## config.mk

```make
export PLATFORM = asap7
export DESIGN_NAME = ttt_keypad_scanner
export DESIGN_NICKNAME = d
export VERILOG_FILES = /design/src/rtl/ttt_keypad_scanner.sv
export SDC_FILE = /design/constraint.sdc
export NUM_CORES = 1
export LEC_CHECK = 0
export BUFFER_PORTS_ARGS = -buffer_cell BUFx2_ASAP7_75t_R
export CAP_MARGIN = 10
export CORE_UTILIZATION = 53
export CORNER = WC
export CTS_CLUSTER_DIAMETER = 20
export DETAILED_ROUTE_END_ITERATION = 8
export PLACE_DENSITY = 0.81
export SLEW_MARGIN = 20
export SYNTH_ARGS = -nofsm -noshare
export SYNTH_HDL_FRONTEND = slang
export SYNTH_SLANG_ARGS = --single-unit
```

## constraint.sdc

```tcl
# times in ps, capacitances in fF
create_clock -name clk -period 570 [get_ports clk]
set_clock_uncertainty 5 [all_clocks]
set_input_delay 57 -clock clk [delete_from_list [all_inputs] [get_ports clk]]
set_output_delay 57 -clock clk [all_outputs]
set_load 1 [all_outputs]
```

## src/rtl/ttt_keypad_scanner.sv

```systemverilog
// ttt_keypad_scanner: 3x3 key matrix scanner with frame debounce and one-hot move strobes
module ttt_keypad_scanner #(
  parameter int SCAN_CYCLES    = 4,
  parameter int DEBOUNCE_SCANS = 3
) (
  input  logic       clk,
  input  logic       reset,
  input  logic [2:0] col_in,
  output logic [2:0] row_out,
  output logic [8:0] key_held,
  output logic [8:0] key_pulse,
  output logic       key_valid,
  output logic [3:0] key_code
);
  localparam int DW = $clog2(SCAN_CYCLES);
  localparam int CW = $clog2(DEBOUNCE_SCANS + 1);
  localparam logic [DW-1:0] DLAST = DW'(SCAN_CYCLES - 1);
  localparam logic [CW-1:0] CMAX = CW'(DEBOUNCE_SCANS);
  logic [1:0]    r_row;
  logic [DW-1:0] r_dwell;
  logic [2:0]    r_sync1, r_col_s;
  logic [8:0]    r_snap, r_cand;
  logic [CW-1:0] r_cnt;
  logic          r_armed;
  logic          w_last, w_frame_end, w_accept, w_move;
  logic [8:0]    w_snap;
  logic [CW-1:0] w_cnt;
  logic [3:0]    w_code;
  assign row_out = 3'b001 << r_row;
  // w_snap already includes the row being sampled this cycle, so frame end sees the whole frame
  always_comb begin
    w_last      = r_dwell == DLAST;
    w_frame_end = w_last && r_row == 2'd2;
    w_snap      = r_snap;
    if (w_last) w_snap[r_row*3 +: 3] = r_col_s;
    w_cnt    = (w_snap != r_cand) ? CW'(1) : (r_cnt == CMAX) ? CMAX : r_cnt + 1'b1;
    w_accept = w_frame_end && w_cnt >= CMAX;
    w_move   = w_accept && r_armed && key_held == '0 && w_snap != '0 &&
               (w_snap & (w_snap - 9'd1)) == '0;
    w_code   = '0;
    for (int i = 0; i < 9; i++) if (w_snap[i]) w_code = 4'(i);
  end
  always_ff @(posedge clk) begin
    if (reset) begin
      r_row     <= '0;
      r_dwell   <= '0;
      r_sync1   <= '0;
      r_col_s   <= '0;
      r_snap    <= '0;
      r_cand    <= '0;
      r_cnt     <= '0;
      r_armed   <= 1'b0;
      key_held  <= '0;
      key_pulse <= '0;
      key_valid <= 1'b0;
      key_code  <= '0;
    end else begin
      r_sync1 <= col_in;
      r_col_s <= r_sync1;
      r_dwell <= w_last ? '0 : r_dwell + 1'b1;
      if (w_last) r_row <= (r_row == 2'd2) ? 2'd0 : r_row + 2'd1;
      r_snap <= w_snap;
      if (w_frame_end) begin
        r_cand <= w_snap;
        r_cnt  <= w_cnt;
      end
      if (w_accept) key_held <= w_snap;
      // only an all-released accept arms, so keys held through reset never strobe
      if (w_accept && w_snap == '0) r_armed <= 1'b1;
      key_pulse <= w_move ? w_snap : '0;
      key_valid <= w_move;
      key_code  <= w_move ? w_code : '0;
    end
  end
endmodule

```

## asap7_excerpts/config.mk

```make
# From asap7/config.mk (excerpt)
# A value set with ?= is a default, which the design's own settings replace.
export DONT_USE_CELLS          = *x1p*_ASAP7* *xp*_ASAP7*
export DONT_USE_CELLS          += SDF* ICG*
export PLACE_DENSITY ?= 0.60
export MIN_ROUTING_LAYER       ?= M2
export MIN_CLK_ROUTING_LAYER   ?= M4
export MAX_ROUTING_LAYER       ?= M7
```

## asap7_excerpts/tech.lef

```lef
# From asap7/lef/asap7_tech_1x_201209.lef (excerpt)
LAYER M1
  TYPE ROUTING ;
  DIRECTION VERTICAL ;
  PITCH 0.036 ;
  WIDTH 0.018 ;
END M1
LAYER M2
  TYPE ROUTING ;
  DIRECTION HORIZONTAL ;
  WIDTH 0.018 ;
  PITCH 0.045 0.036 ;
END M2
LAYER M3
  TYPE ROUTING ;
  DIRECTION VERTICAL ;
  PITCH 0.036 ;
  WIDTH 0.018 ;
END M3
LAYER M4
  TYPE ROUTING ;
  DIRECTION HORIZONTAL ;
  PITCH 0.048 ;
  WIDTH 0.024 ;
END M4
LAYER M5
  TYPE ROUTING ;
  DIRECTION VERTICAL ;
  PITCH 0.048 ;
  WIDTH 0.024 ;
END M5
LAYER M6
  TYPE ROUTING ;
  DIRECTION HORIZONTAL ;
  PITCH 0.064 ;
  WIDTH 0.032 ;
END M6
LAYER M7
  TYPE ROUTING ;
  DIRECTION VERTICAL ;
  PITCH 0.064 ;
  WIDTH 0.032 ;
  TYPE ROUTING ;
  DIRECTION VERTICAL ;
END M7
# From asap7/lef/asap7sc7p5t_28_R_1x_220121a.lef (excerpt)
SITE asap7sc7p5t
  CLASS CORE ;
  SIZE 0.054 BY 0.270 ;
END asap7sc7p5t
```

## asap7_excerpts/setRC.tcl

```tcl
# From asap7/setRC.tcl (excerpt)
# Resistance in kohm and capacitance in fF, per um of wire. Final timing uses extracted values instead.
set_layer_rc -layer M2 -resistance 4.62311E-02 -capacitance 1.84542E-01
set_layer_rc -layer M3 -resistance 3.63251E-02 -capacitance 1.53955E-01
set_layer_rc -layer M4 -resistance 2.03083E-02 -capacitance 1.89434E-01
set_layer_rc -layer M5 -resistance 1.93005E-02 -capacitance 1.71593E-01
set_layer_rc -layer M6 -resistance 1.18619E-02 -capacitance 1.76146E-01
set_layer_rc -layer M7 -resistance 1.25311E-02 -capacitance 1.47030E-01
set_wire_rc -signal -resistance 3.23151E-02 -capacitance 1.73323E-01
set_wire_rc -clock -resistance 5.13971E-02 -capacitance 1.44549E-01
```

## asap7_excerpts/cells.lib

```liberty
/* An excerpt, not the whole library; the values are those that the flow read. Cells: for some kinds
   of gate, the type with the most instances after synthesis (run 1). Some cells of the worst setup
   path after synthesis (run 1) are included. Some of that path's arcs have their delay table, with
   only the index points near the path's slews and loads. Of an arc's conditions, only those that
   set its delay on the path are kept. Units and nominal conditions, the same in each file, are
   given once. Everything else is left out. */
/* asap7/lib/NLDM/asap7sc7p5t_AO_RVT_SS_nldm_211120.lib.gz */
library (asap7sc7p5t_AO_RVT_SS_nldm_211120) {
  delay_model : table_lookup;
  capacitive_load_unit (1,ff);
  leakage_power_unit : "1pW";
  time_unit : "1ps";
  voltage_unit : "1V";
  nom_temperature : 100;
  nom_voltage : 0.63;
  operating_conditions (PVT_0P63V_100C) {
    process : 1;
    temperature : 100;
    voltage : 0.63;
  }
  lu_table_template (delay_template_7x7_x1) {
    variable_1 : input_net_transition;
    variable_2 : total_output_net_capacitance;
  }
  cell (AO21x1_ASAP7_75t_R) {
    area : 0.08748;
    pin (Y) {
      direction : output;
      function : "(A1 * A2) + (B)";
      max_capacitance : 46.08;
      timing () {
        related_pin : "A1";
        timing_sense : positive_unate;
        timing_type : combinational;
        cell_fall (delay_template_7x7_x1) {
          index_1 ("40, 80");
          index_2 ("0.72, 1.44, 2.88");
          values ( \
            "39.9389, 44.5827, 52.5318", \
            "48.8057, 53.6596, 61.813" \
          );
        }
      }
    }
    pin (A1) {
      direction : input;
      capacitance : 0.514506;
      rise_capacitance : 0.514506;
      fall_capacitance : 0.50706;
    }
    pin (A2) {
      direction : input;
      capacitance : 0.528252;
      rise_capacitance : 0.528014;
      fall_capacitance : 0.528252;
    }
    pin (B) {
      direction : input;
      capacitance : 0.529141;
      rise_capacitance : 0.525341;
      fall_capacitance : 0.529141;
    }
  }
}
/* asap7/lib/NLDM/asap7sc7p5t_INVBUF_RVT_SS_nldm_220122.lib.gz */
library (asap7sc7p5t_INVBUF_RVT_SS_nldm_211120) {
  lu_table_template (delay_template_7x7_x1) {
    variable_1 : input_net_transition;
    variable_2 : total_output_net_capacitance;
  }
  cell (BUFx6f_ASAP7_75t_R) {
    area : 0.1458;
    pin (Y) {
      direction : output;
      function : "A";
      max_capacitance : 184.32;
      timing () {
        related_pin : "A";
        timing_sense : positive_unate;
        timing_type : combinational;
        cell_fall (delay_template_7x7_x1) {
          index_1 ("5, 10, 20, 40");
          index_2 ("2.88, 5.76, 11.52");
          values ( \
            "23.4347, 26.8166, 32.4494", \
            "25.3251, 28.6431, 34.2268", \
            "28.8082, 32.1925, 37.8381", \
            "35.6888, 39.0962, 44.7122" \
          );
        }
      }
    }
    pin (A) {
      direction : input;
      capacitance : 1.11924;
      rise_capacitance : 1.11924;
      fall_capacitance : 1.11802;
    }
  }
  cell (INVx1_ASAP7_75t_R) {
    area : 0.04374;
    leakage_power () {
      value : 707.158;
    }
    pin (Y) {
      direction : output;
      function : "!A";
      max_capacitance : 46.08;
    }
    pin (A) {
      direction : input;
      capacitance : 0.578766;
      rise_capacitance : 0.578766;
      fall_capacitance : 0.578112;
    }
  }
}
/* asap7/lib/NLDM/asap7sc7p5t_OA_RVT_SS_nldm_211120.lib.gz */
library (asap7sc7p5t_OA_RVT_SS_nldm_211120) {
  lu_table_template (delay_template_7x7_x1) {
    variable_1 : input_net_transition;
    variable_2 : total_output_net_capacitance;
  }
  cell (OA211x2_ASAP7_75t_R) {
    area : 0.11664;
    pin (Y) {
      direction : output;
      function : "(A1 * B * C) + (A2 * B * C)";
      max_capacitance : 92.16;
      timing () {
        related_pin : "B";
        timing_sense : positive_unate;
        timing_type : combinational;
        when : "(A1 * A2 * C)";
        cell_fall (delay_template_7x7_x1) {
          index_1 ("10, 20");
          index_2 ("1.44, 2.88");
          values ( \
            "54.3689, 60.5942", \
            "57.5715, 63.7942" \
          );
        }
      }
    }
    pin (A1) {
      direction : input;
      capacitance : 0.452518;
      rise_capacitance : 0.450054;
      fall_capacitance : 0.452518;
    }
    pin (A2) {
      direction : input;
      capacitance : 0.481403;
      rise_capacitance : 0.481403;
      fall_capacitance : 0.480953;
    }
    pin (B) {
      direction : input;
      capacitance : 0.364942;
      rise_capacitance : 0.364942;
      fall_capacitance : 0.359935;
    }
    pin (C) {
      direction : input;
      capacitance : 0.375156;
      rise_capacitance : 0.375156;
      fall_capacitance : 0.368269;
    }
  }
}
/* asap7/lib/NLDM/asap7sc7p5t_SEQ_RVT_SS_nldm_220123.lib */
library (asap7sc7p5t_SEQ_RVT_SS_nldm_220123) {
  lu_table_template (delay_template_7x7) {
    variable_1 : input_net_transition;
    variable_2 : total_output_net_capacitance;
  }
  cell (DFFHQNx1_ASAP7_75t_R) {
    area : 0.2916;
    leakage_power () {
      value : 3148.24;
    }
    pin (QN) {
      direction : output;
      function : "IQN";
      max_capacitance : 46.08;
      timing () {
        related_pin : "CLK";
        timing_sense : non_unate;
        timing_type : rising_edge;
        cell_fall (delay_template_7x7) {
          index_1 ("5, 10");
          index_2 ("1.44, 2.88, 5.76");
          values ( \
            "77.2515, 90.3294, 109.369", \
            "79.0601, 92.1511, 111.196" \
          );
        }
      }
    }
    pin (CLK) {
      direction : input;
      capacitance : 0.446638;
      rise_capacitance : 0.446567;
      fall_capacitance : 0.446638;
    }
    pin (D) {
      direction : input;
      capacitance : 0.524726;
      rise_capacitance : 0.524726;
      fall_capacitance : 0.518657;
    }
    ff (IQN,IQNN) {
      clocked_on : "CLK";
      next_state : "!D";
    }
  }
}
/* asap7/lib/NLDM/asap7sc7p5t_SIMPLE_RVT_SS_nldm_211120.lib.gz */
library (asap7sc7p5t_SIMPLE_RVT_SS_nldm_211120) {
  lu_table_template (delay_template_7x7_x1) {
    variable_1 : input_net_transition;
    variable_2 : total_output_net_capacitance;
  }
  cell (AND2x2_ASAP7_75t_R) {
    area : 0.08748;
    leakage_power () {
      value : 2258.46;
    }
    pin (Y) {
      direction : output;
      function : "(A * B)";
      max_capacitance : 92.16;
    }
    pin (A) {
      direction : input;
      capacitance : 0.447496;
      rise_capacitance : 0.447496;
      fall_capacitance : 0.437154;
    }
    pin (B) {
      direction : input;
      capacitance : 0.490388;
      rise_capacitance : 0.489888;
      fall_capacitance : 0.490388;
    }
  }
  cell (OR2x2_ASAP7_75t_R) {
    area : 0.08748;
    pin (Y) {
      direction : output;
      function : "(A) + (B)";
      max_capacitance : 92.16;
      timing () {
        related_pin : "B";
        timing_sense : positive_unate;
        timing_type : combinational;
        cell_fall (delay_template_7x7_x1) {
          index_1 ("40, 80, 160");
          index_2 ("1.44, 2.88");
          values ( \
            "45.0362, 50.2291", \
            "54.9314, 60.3567", \
            "68.0099, 73.7412" \
          );
        }
      }
    }
    pin (A) {
      direction : input;
      capacitance : 0.473034;
      rise_capacitance : 0.464643;
      fall_capacitance : 0.473034;
    }
    pin (B) {
      direction : input;
      capacitance : 0.486821;
      rise_capacitance : 0.486821;
      fall_capacitance : 0.485815;
    }
  }
}
```

* Yosys cells after proc, flatten, opt, wreduce, memory -nomap -nowiden
Index checks and enable logic that the tools add are counted.
Storage, ports and cells: flip-flop bits (word level) 54, input bits 5, output and inout port bits 26, word-level logic and storage cells 56
Cells by class: add/subtract/negate cells 5, multipliers 1, order comparisons 1, equal/unequal tests 4, shift-type cells 3, mux-type cells 13, bitwise operators 2, reduce and logical (&&, ||, !) cells 14
Operators with widths (count):
- negator 4 -> 34 bit | 1
- variable shift 3 x 34 -> 9 bit, first input constant | 1
- variable part select 3 x 34 -> 9 bit | 1
- two-way mux 4 bit | 7
- logical NOT 9 bit | 3
- bitwise AND 9 bit | 1
- bitwise mux 9 bit | 1
- two-way mux 9 bit | 1
- inequality test 9 bit | 1
- nonzero test 9 bit | 1
- subtractor 9 x 1 -> 9 bit, second input constant | 1
- logical AND 1 bit | 7
- adder 2 x 1 -> 2 bit, second input constant | 3
- equality test 2 bit, second input constant | 3
- two-way mux 2 bit | 3
- multiplier 2 x 2 -> 4 bit, second input constant | 1
- OR reduction 2 bit | 2
- OR reduction 3 bit | 1
- left shift 1 x 2 -> 3 bit, first input constant | 1
- >= comparator 2 bit, second input constant | 1
- two-way mux 1 bit | 1
- inverter 1 bit | 1

* Longest topological paths before layout
Gate-level depths: netlist (run 1).
depth after elaboration 15, mapped depth 11, mapped depth without buffers 8

* Worst setup path after synthesis (run 1)
OpenSTA, ideal clock, no wires.
path kind register to register, from reg r_dwell[0], to reg key_held[7], library setup time 8.2 ps, arrival 571.5 ps, data required time 556.8 ps, path slack -14.8 ps, cell stages (with the launch flop) 11, path buffers 3, period minus slack after synthesis 584.8 ps, path through DFFHQNx1 -> OR2x2 -> BUFx6f -> OR4x1 -> AO21x1 -> AO221x1 -> OR4x1 -> BUFx6f -> OR3x1 -> OA211x2 -> BUFx3
Between the ends: longest elaborated chain between the ends 6, elaborated cells between the ends (all ways) 7, classes of those cells 1 x order compare; 2 x eq/ne; 2 x mux; 2 x reduce/logical
Ends and longest elaborated chain:
- start: declaration | line 20 | logic [DW-1:0] r_dwell;
- start signal: assignment | line 60 | r_dwell <= w_last ? '0 : r_dwell + 1'b1;
- equality test 2 bit * | line 32 | w_last = r_dwell == DLAST;
- two-way mux 9 bit | line 35 | if (w_last) w_snap[r_row*3 +: 3] = r_col_s;
- inequality test 9 bit | line 36 | w_cnt = (w_snap != r_cand) ? CW'(1) : (r_cnt == CMAX) ? CMAX : r_cnt + 1'b1;
- two-way mux 2 bit | line 36
- >= comparator 2 bit | line 37 | w_accept = w_frame_end && w_cnt >= CMAX;
- logical AND 1 bit | line 37
- end signal: assignment | line 67 | if (w_accept) key_held <= w_snap;
- end: declaration | line 10 | output logic [8:0] key_held,
Every way passes the cells marked *; elsewhere a longest branch is shown, timed or not. A chain may end at the register's enable or synchronous reset.

* Final worst setup path (run 1)
from reg r_row[0], to reg key_held[7]
Between the ends: longest elaborated chain between the ends 9, elaborated cells between the ends (all ways) 12, classes of those cells 1 x add/sub; 1 x mul; 1 x order compare; 2 x eq/ne; 2 x shift; 3 x mux; 2 x reduce/logical
Ends and longest elaborated chain:
- start: declaration | line 19 | logic [1:0] r_row;
- start signal: assignment | line 61 | if (w_last) r_row <= (r_row == 2'd2) ? 2'd0 : r_row + 2'd1;
- multiplier 2 x 2 -> 4 bit | line 35
- negator 4 -> 34 bit | line 35
- variable part select 3 x 34 -> 9 bit / variable shift 3 x 34 -> 9 bit (equally long branches) | line 35
- bitwise mux 9 bit | line 35
- two-way mux 9 bit | line 35
- inequality test 9 bit | line 36
- two-way mux 2 bit | line 36
- >= comparator 2 bit | line 37
- logical AND 1 bit | line 37
Several ways; a longest one is shown, not always the timed one.

* Use of the excerpt's cells after synthesis (run 1)
Instances and area:
- DFFHQNx1 | count 53, area of all instances 15.455 µm²
- INVx1 | count 42, area of all instances 1.837 µm²
- AND2x2 | count 33, area of all instances 2.887 µm²
- OA211x2 | count 22, area of all instances 2.566 µm²
- AO21x1 | count 14, area of all instances 1.225 µm²
- OR2x2 | count 8, area of all instances 0.700 µm²
- BUFx6f | count 3, area of all instances 0.437 µm²
- types not in the excerpt (26) | count 135, area of all instances 14.711 µm²
- all cells | count 310, area of all instances 39.818 µm²

* Slew, load and delay along the worst setup path after synthesis (run 1)
OpenSTA, ideal clock, no wires.
Launch: path kind register to register, launch clock arrival 0.0 ps
Arc by arc:
- DFFHQNx1 | arc CLK->QN, edge in and out rise->fall, input transition 0.0 ps, load capacitance 2.77 fF, cell delay 87.5 ps, output arrival 87.5 ps
- OR2x2 | arc B->Y, edge in and out fall->fall, input transition 53.8 ps, load capacitance 1.12 fF, cell delay 47.3 ps, output arrival 134.8 ps
- BUFx6f | arc A->Y, edge in and out fall->fall, input transition 17.0 ps, load capacitance 6.08 fF, cell delay 31.4 ps, output arrival 166.2 ps
- OR4x1 | arc D->Y, edge in and out fall->fall, input transition 17.6 ps, load capacitance 3.47 fF, cell delay 79.1 ps, output arrival 245.3 ps
- AO21x1 | arc A1->Y, edge in and out fall->fall, input transition 49.7 ps, load capacitance 1.33 fF, cell delay 46.1 ps, output arrival 291.4 ps
- AO221x1 | arc A1->Y, edge in and out fall->fall, input transition 21.8 ps, load capacitance 1.75 fF, cell delay 54.9 ps, output arrival 346.3 ps
- OR4x1 | arc A->Y, edge in and out fall->fall, input transition 29.4 ps, load capacitance 2.07 fF, cell delay 65.4 ps, output arrival 411.7 ps
- BUFx6f | arc A->Y, edge in and out fall->fall, input transition 36.2 ps, load capacitance 4.87 fF, cell delay 36.8 ps, output arrival 448.4 ps
- OR3x1 | arc C->Y, edge in and out fall->fall, input transition 16.1 ps, load capacitance 0.36 fF, cell delay 42.7 ps, output arrival 491.1 ps
- OA211x2 | arc B->Y, edge in and out fall->fall, input transition 15.4 ps, load capacitance 0.59 fF, cell delay 52.4 ps, output arrival 543.5 ps
- BUFx3 | arc A->Y, edge in and out fall->fall, input transition 20.1 ps, load capacitance 0.52 fF, cell delay 28.0 ps, output arrival 571.5 ps
At the end point: arrival 571.5 ps, data required time 556.8 ps, path slack -14.8 ps

==> qor.yml, run 1 <==
peakVddDrop_uv: 1340
gp_congestion: 0.544
critPathBufInv: 3
fmax_ghz: 1.70
synth_cell_types: 33
cts-buffers-inserted: 5
fin_hold_ws_ps: 8.64
cts.reportedPaths.clkPinSlew_ps: 78
track_usage_pct: 8.28
synth_top_area_share_pct: 38.8
grt_pass1_wl_microns: 1200
grt-ovfl-total: 0
cp_max_fo: 8
final_util_pct: 66.0
drc: 0
synthCells: 310
grt_max_degree: 20
fillers: 358
finalSetupTns_ps: -92.8
crit_arrival_ps: 675
io_buffers: 30
critPathMaxStageDelay_ps: 121
leakagePower_nw: 710
holdPathEnd: "r_col_s[2]"
core_sq_um: 72.3
synthFlopType: "DFFHQNx1"
setup_viol: 10
grt_pass1_vias: 2591
die_w_microns: 10.7
worstRegToRegCells: 10
critPathKind: "flop to flop"
min_delay_path_depth: 3
dp_worst_setup_slack_ps: -5.54
regArea_sq_um: 15.5
violations: "setup timing"
ff2ff_setup_slack_ps: -17
crit_top_cell: "BUFx6f"
crit_family: "simple AND/OR/NAND/NOR gates"
syn_area_per_cell_sq_um: 0.128
timing.rr.start: "r_row[0]"
ys_ff_latch: 53
async_flop_share_pct: 0
cp-start-kind: "flop"
dpl.hpwl_microns: 541
fin_total_pwr_mw: 0.181
outcome: "complete, but fails checks"
ys_warn_count: 1
cp_slowest_cell: "DFFHQNx1"
path_cells: "BUFx6f -> NAND2x2 -> BUFx6f -> OA211x2 -> OR4x1 -> AO221x1 -> OR4x1 -> BUFx6f -> OR3x1 -> OA211x2"
synthTopCellsByArea: "DFFHQNx1 39%, AND2x2 7.3%, OA211x2 6.4%"
rows: 31
vias: 2862
drt-pass1-iter-count: 4
wirelength_microns: 763
powerDensity_mw_per_mm2: 3790
drt_iter0_markers: 94
min-delay-start: "reset"
clockBufferDepth: 2
rr_endpoint: "key_held[7]"
start_util_pct: 55.1
cts.sinks: 53
tightest_slew_ps: 179
post-route-period-util_pct: 103
cts_root_buf: "BUFx2"
dieArea_sq_um: 114
worstPathRequired_ps: 658
hp-class: "input pin to flop"
hold_viol: 0
die_h_microns: 10.7
routed_via_density: 6.78
setup_slack_ps: -17.2
maxCapViolations: 0
synthesis.nets: 315
detail-route-antenna-nets: 0
fin_crit_ps: 587
synth-seq-area-share_pct: 38.8
insertedDiodeCount: 0
syn_area_sq_um: 39.8
final_nets: 364
slew-limit-headroom_pct: 44.1
finalMaxSlewViolations: 0
drt-wirelength-per-cell_microns: 1.81
area_growth_pct: 19.8
cts_tree: "built"
drive_above_1_share_pct: 46.7
clkLatencyLatePin_ps: 93
htree_levels: 2
pin_count: 31
synth_top_area_cell: "DFFHQNx1"
rsz0062_at_grt: "yes"
multi_input_area_sq_um: 21.2
end_kind: "flop"
## layer usage
layer	global-route usage, %	routed length [microns]	vias up
M1	-	-	1151
M2	18.9	272	1502
M3	17.1	387	186
M4	2.52	84	23
M5	1.65	19	0
M6	0	0	0
M7	0	0	-
## power by group
| group | switching (mW) | total (mW) | internal (mW) | leakage (nW) |
|---|---|---|---|---|
| registers | 0.00118 | 0.0890 | 0.0877 | 135 |
| logic | 0.0121 | 0.0253 | 0.0126 | 548 |
| clock network | 0.0301 | 0.0664 | 0.0363 | 26.9 |
| total | 0.0434 | 0.181 | 0.137 | 710 |
## worst max-delay path by stage
stage,cells after the start,start,to
6_report,10,r_row[0],key_held[7]
3_5_place_dp,9,r_row[0],key_held[6]
5_1_grt,10,r_row[0],key_held[7]
3_3_place_gp,9,r_dwell[1],key_code[0]
2_1_floorplan,10,r_dwell[0],key_held[7]
4_1_cts,9,r_row[0],key_held[7]
## final cells by class
cell class	instances	share of cell area, %
inverters	43	4.00
repair buffers	71	12.1
clock buffers	7	2.60
clock inverters	1	0.733
flip-flops and latches	53	32.4
multi-input cells	185	44.4
well taps	62	3.79
## placed cells by master (no fill, tap or decap), types with 8 or more instances in the layout
cell type	instances
NOR2x1	10
OA211x2	22
OR4x1	9
AND3x1	8
AND2x4	9
OR3x1	8
DFFHQNx1	53
NAND2x1	13
BUFx2	64
AND4x1	8
AO21x1	14
AND2x2	24
INVx1	41
## worst register-to-register path, stage by stage (launching register included)
cell	delay (ps)
DFFHQNx1	121
BUFx6f	41
NAND2x2	15
BUFx6f	30
OA211x2	48
OR4x1	58
AO221x1	54
OR4x1	76
BUFx6f	40
OR3x1	46
OA211x2	55
## timing repair
item / in CTS / in global routing
cloned: 3 / 0
hold buffers: 7 / 0
resized for setup: 5 / 17
endpoints found under the setup margin: 21 / 21
hold endpoints to repair: 9 / 0
pin swaps: 1 / 8
setup buffers: 6 / 2
## synth_stat cells, types with 4 or more instances
cell,instances
OAI21x1,4
AND2x2,33
OR4x1,9
AO21x1,14
OA211x2,22
OR2x2,8
DFFHQNx1,53
BUFx3,4
AO221x1,4
AND4x1,8
BUFx2,23
AND5x1,6
INVx1,42
NOR2x1,12
NAND2x1,13
AND3x1,9
OA21x2,6
AO31x2,5
AOI211x1,4
OR3x1,8
## stage by stage
step	instance area, sq um	instances
2_1_floorplan	40.0	310
3_3_place_gp	43.4	396
3_5_place_dp	43.4	396
4_1_cts	46.7	420
5_1_grt	47.7	422
6_report	47.7	422
## logic make-up after synthesis
family                   after synthesis  synth area share [%]
AND/OR/NAND/NOR                      116                  28.0
buffers and inverters                 73                  10.9
AO/OA/AOI/OAI                         65                  21.1
flip-flops                            53                  38.8
XOR/XNOR                               2                 0.806
adder cells (fa/ha/maj)                1                 0.330
## state kept, by name, indices dropped and copies added, names as in the netlist
signal / cells
key_held: 9
r_col_s: 3
r_sync1: 3
r_cnt: 2
r_snap: 9
key_pulse: 9
r_armed: 1
key_code: 3
r_row: 2
key_valid: 1
r_dwell: 2
r_cand: 9
Note: power is estimated with default switching activity, not from simulation.
==> run 2, diff against run 1 <==
- SETUP_SLACK_MARGIN: unset -> 10.0
==> qor.yml, run 2 (synthesis gave the netlist of run 1 again) <==
post-route-period-util_pct: 101
insertedDiodeCount: 0
maxCapViolations: 0
rsz0062_at_grt: "yes"
cts.sinks: 53
grt-ovfl-total: 0
finalSetupTns_ps: -32.8
gp_congestion: 0.548
die_h_microns: 10.7
final_cell_mix: "70 x BUFx2, 53 x DFFHQNx1, 40 x INVx1"
die_w_microns: 10.7
pin_count: 31
cts.reportedPaths.clkPinSlew_ps: 82
tightest_slew_ps: 138
final_util_pct: 68.0
setup_slack_ps: -8.41
routed_via_density: 6.62
routedLengthm2_microns: 293
multi_input_area_sq_um: 21.2
setup_viol: 6
seq_power_share_pct: 49.2
final_nets: 383
wirelength_microns: 775
crit_arrival_ps: 666
hp-class: "input pin to flop"
hold_viol: 0
worstPathRequired_ps: 657
vias: 2918
powerDensity_mw_per_mm2: 3680
fin_cells: 441
grt_pass1_vias: 2643
layout_commonest_cell: "BUFx2"
m3_wirelength_microns: 390
slew-limit-headroom_pct: 56.9
io_buffers: 30
rows: 31
peakVddDrop_uv: 1240
fin_crit_ps: 578
fillers: 353
grt_pass1_wl_microns: 1220
regArea_sq_um: 15.5
power_frac_clock_pct: 36.6
track_usage_pct: 8.36
drt-wirelength-per-cell_microns: 1.76
cts_root_buf: "BUFx2"
drt_iter0_markers: 55
p_comb_share_pct: 14.2
grt_max_degree: 19
cts_tree: "built"
outcome: "complete, but fails checks"
area_growth_pct: 23.6
dpl.hpwl_microns: 547
core_sq_um: 72.3
violations: "setup timing"
cp_max_fo: 8
htree_levels: 2
dieArea_sq_um: 114
drc: 0
drt-pass1-iter-count: 4
cp-start-kind: "flop"
end_kind: "flop"
cts-buffers-inserted: 5
power_switching_mw: 0.0433
fmax_ghz: 1.73
p_int_mw: 0.137
dp_cells: 405
critPathKind: "flop to flop"
finalMaxSlewViolations: 0
clkLatencyLatePin_ps: 92
ff2ff_setup_slack_ps: -8
p_sw_share_pct: 23.9
leakagePower_nw: 756
wl_m4_microns: 72
detail-route-antenna-nets: 0
drive_above_1_share_pct: 50.7
clockBufferDepth: 2
start_util_pct: 55.1
==> run 2: cell types whose count changed in the layout (fill, tap and decap cells not counted), sizes merged <==
cell | previous run | this run
BUF | 78 | 96
OR2 | 8 | 9
==> run 2: worst paths after layout <==
kind / startpoint / to / depth (start not counted)
worst max-delay path: r_dwell[0] / key_code[0] / 9
worst min-delay path: reset / r_col_s[2] / 3
worst max register to register: r_dwell[0] / key_code[0] / 9
worst min register to register: r_sync1[2] / r_col_s[2] / 1
==> run 2: critical path: stages (launching register included) <==
cell and delay (ps):
DFFHQNx1 126, OR2x6 65, BUFx6f 31, OA211x2 50, OA222x2 62, AND5x1 43, OR4x1 64, AND5x2 50
BUFx6f 32, OA211x2 53
==> run 2: final cells by class <==
class                           count  share of cell area (%)
Clock inverter                      1                   0.711
Sequential cell                    53                    31.4
Multi-Input combinational cell    186                    43.1
Timing Repair Buffer               89                    14.6
Tap cell                           62                    3.67
Clock buffer                        7                    2.52
Inverter                           43                    3.94
==> run 2: what timing repair did <==
action	in CTS	in global routing
endpoints found under the setup margin	22	22
setup buffers	8	10
gates cloned	2	1
gates resized for setup	26	12
pin swaps	14	10
hold endpoints to repair	9	3
hold buffers	4	3
==> run 2: power groups by stage <==
stage	clock network [mW]	registers, mW	logic, mW
final	0.0661	0.0891	0.0257
after global routing	0.0686	0.0893	0.0267
after CTS	0.0662	0.0891	0.0221
after detailed placement	0	0.0922	0.0196
after global placement	0	0.0922	0.0194
after floorplan	0	0.0922	0.0165
==> run 2: routing by layer <==
layer  GRT usage, %  share of wire [%]
M3             17.4                 50
M7                0                  0
M2             19.2                 38
M5             1.69                2.3
M4             2.24                9.3
M6                0                  0
==> run 2: through the flow <==
step,setup slack (ps),hold WS [ps],power (mW),cell area (sq um)
6_report,-8.41,8.70,0.181,49.2
5_1_grt,-16.4,7.12,0.185,49.2
4_1_cts,-9.59,0.147,0.177,47.6
3_5_place_dp,-7.07,67.2,0.112,43.9
3_3_place_gp,2.47,66.8,0.112,43.9
2_1_floorplan,-5.49,61.6,0.109,40.0
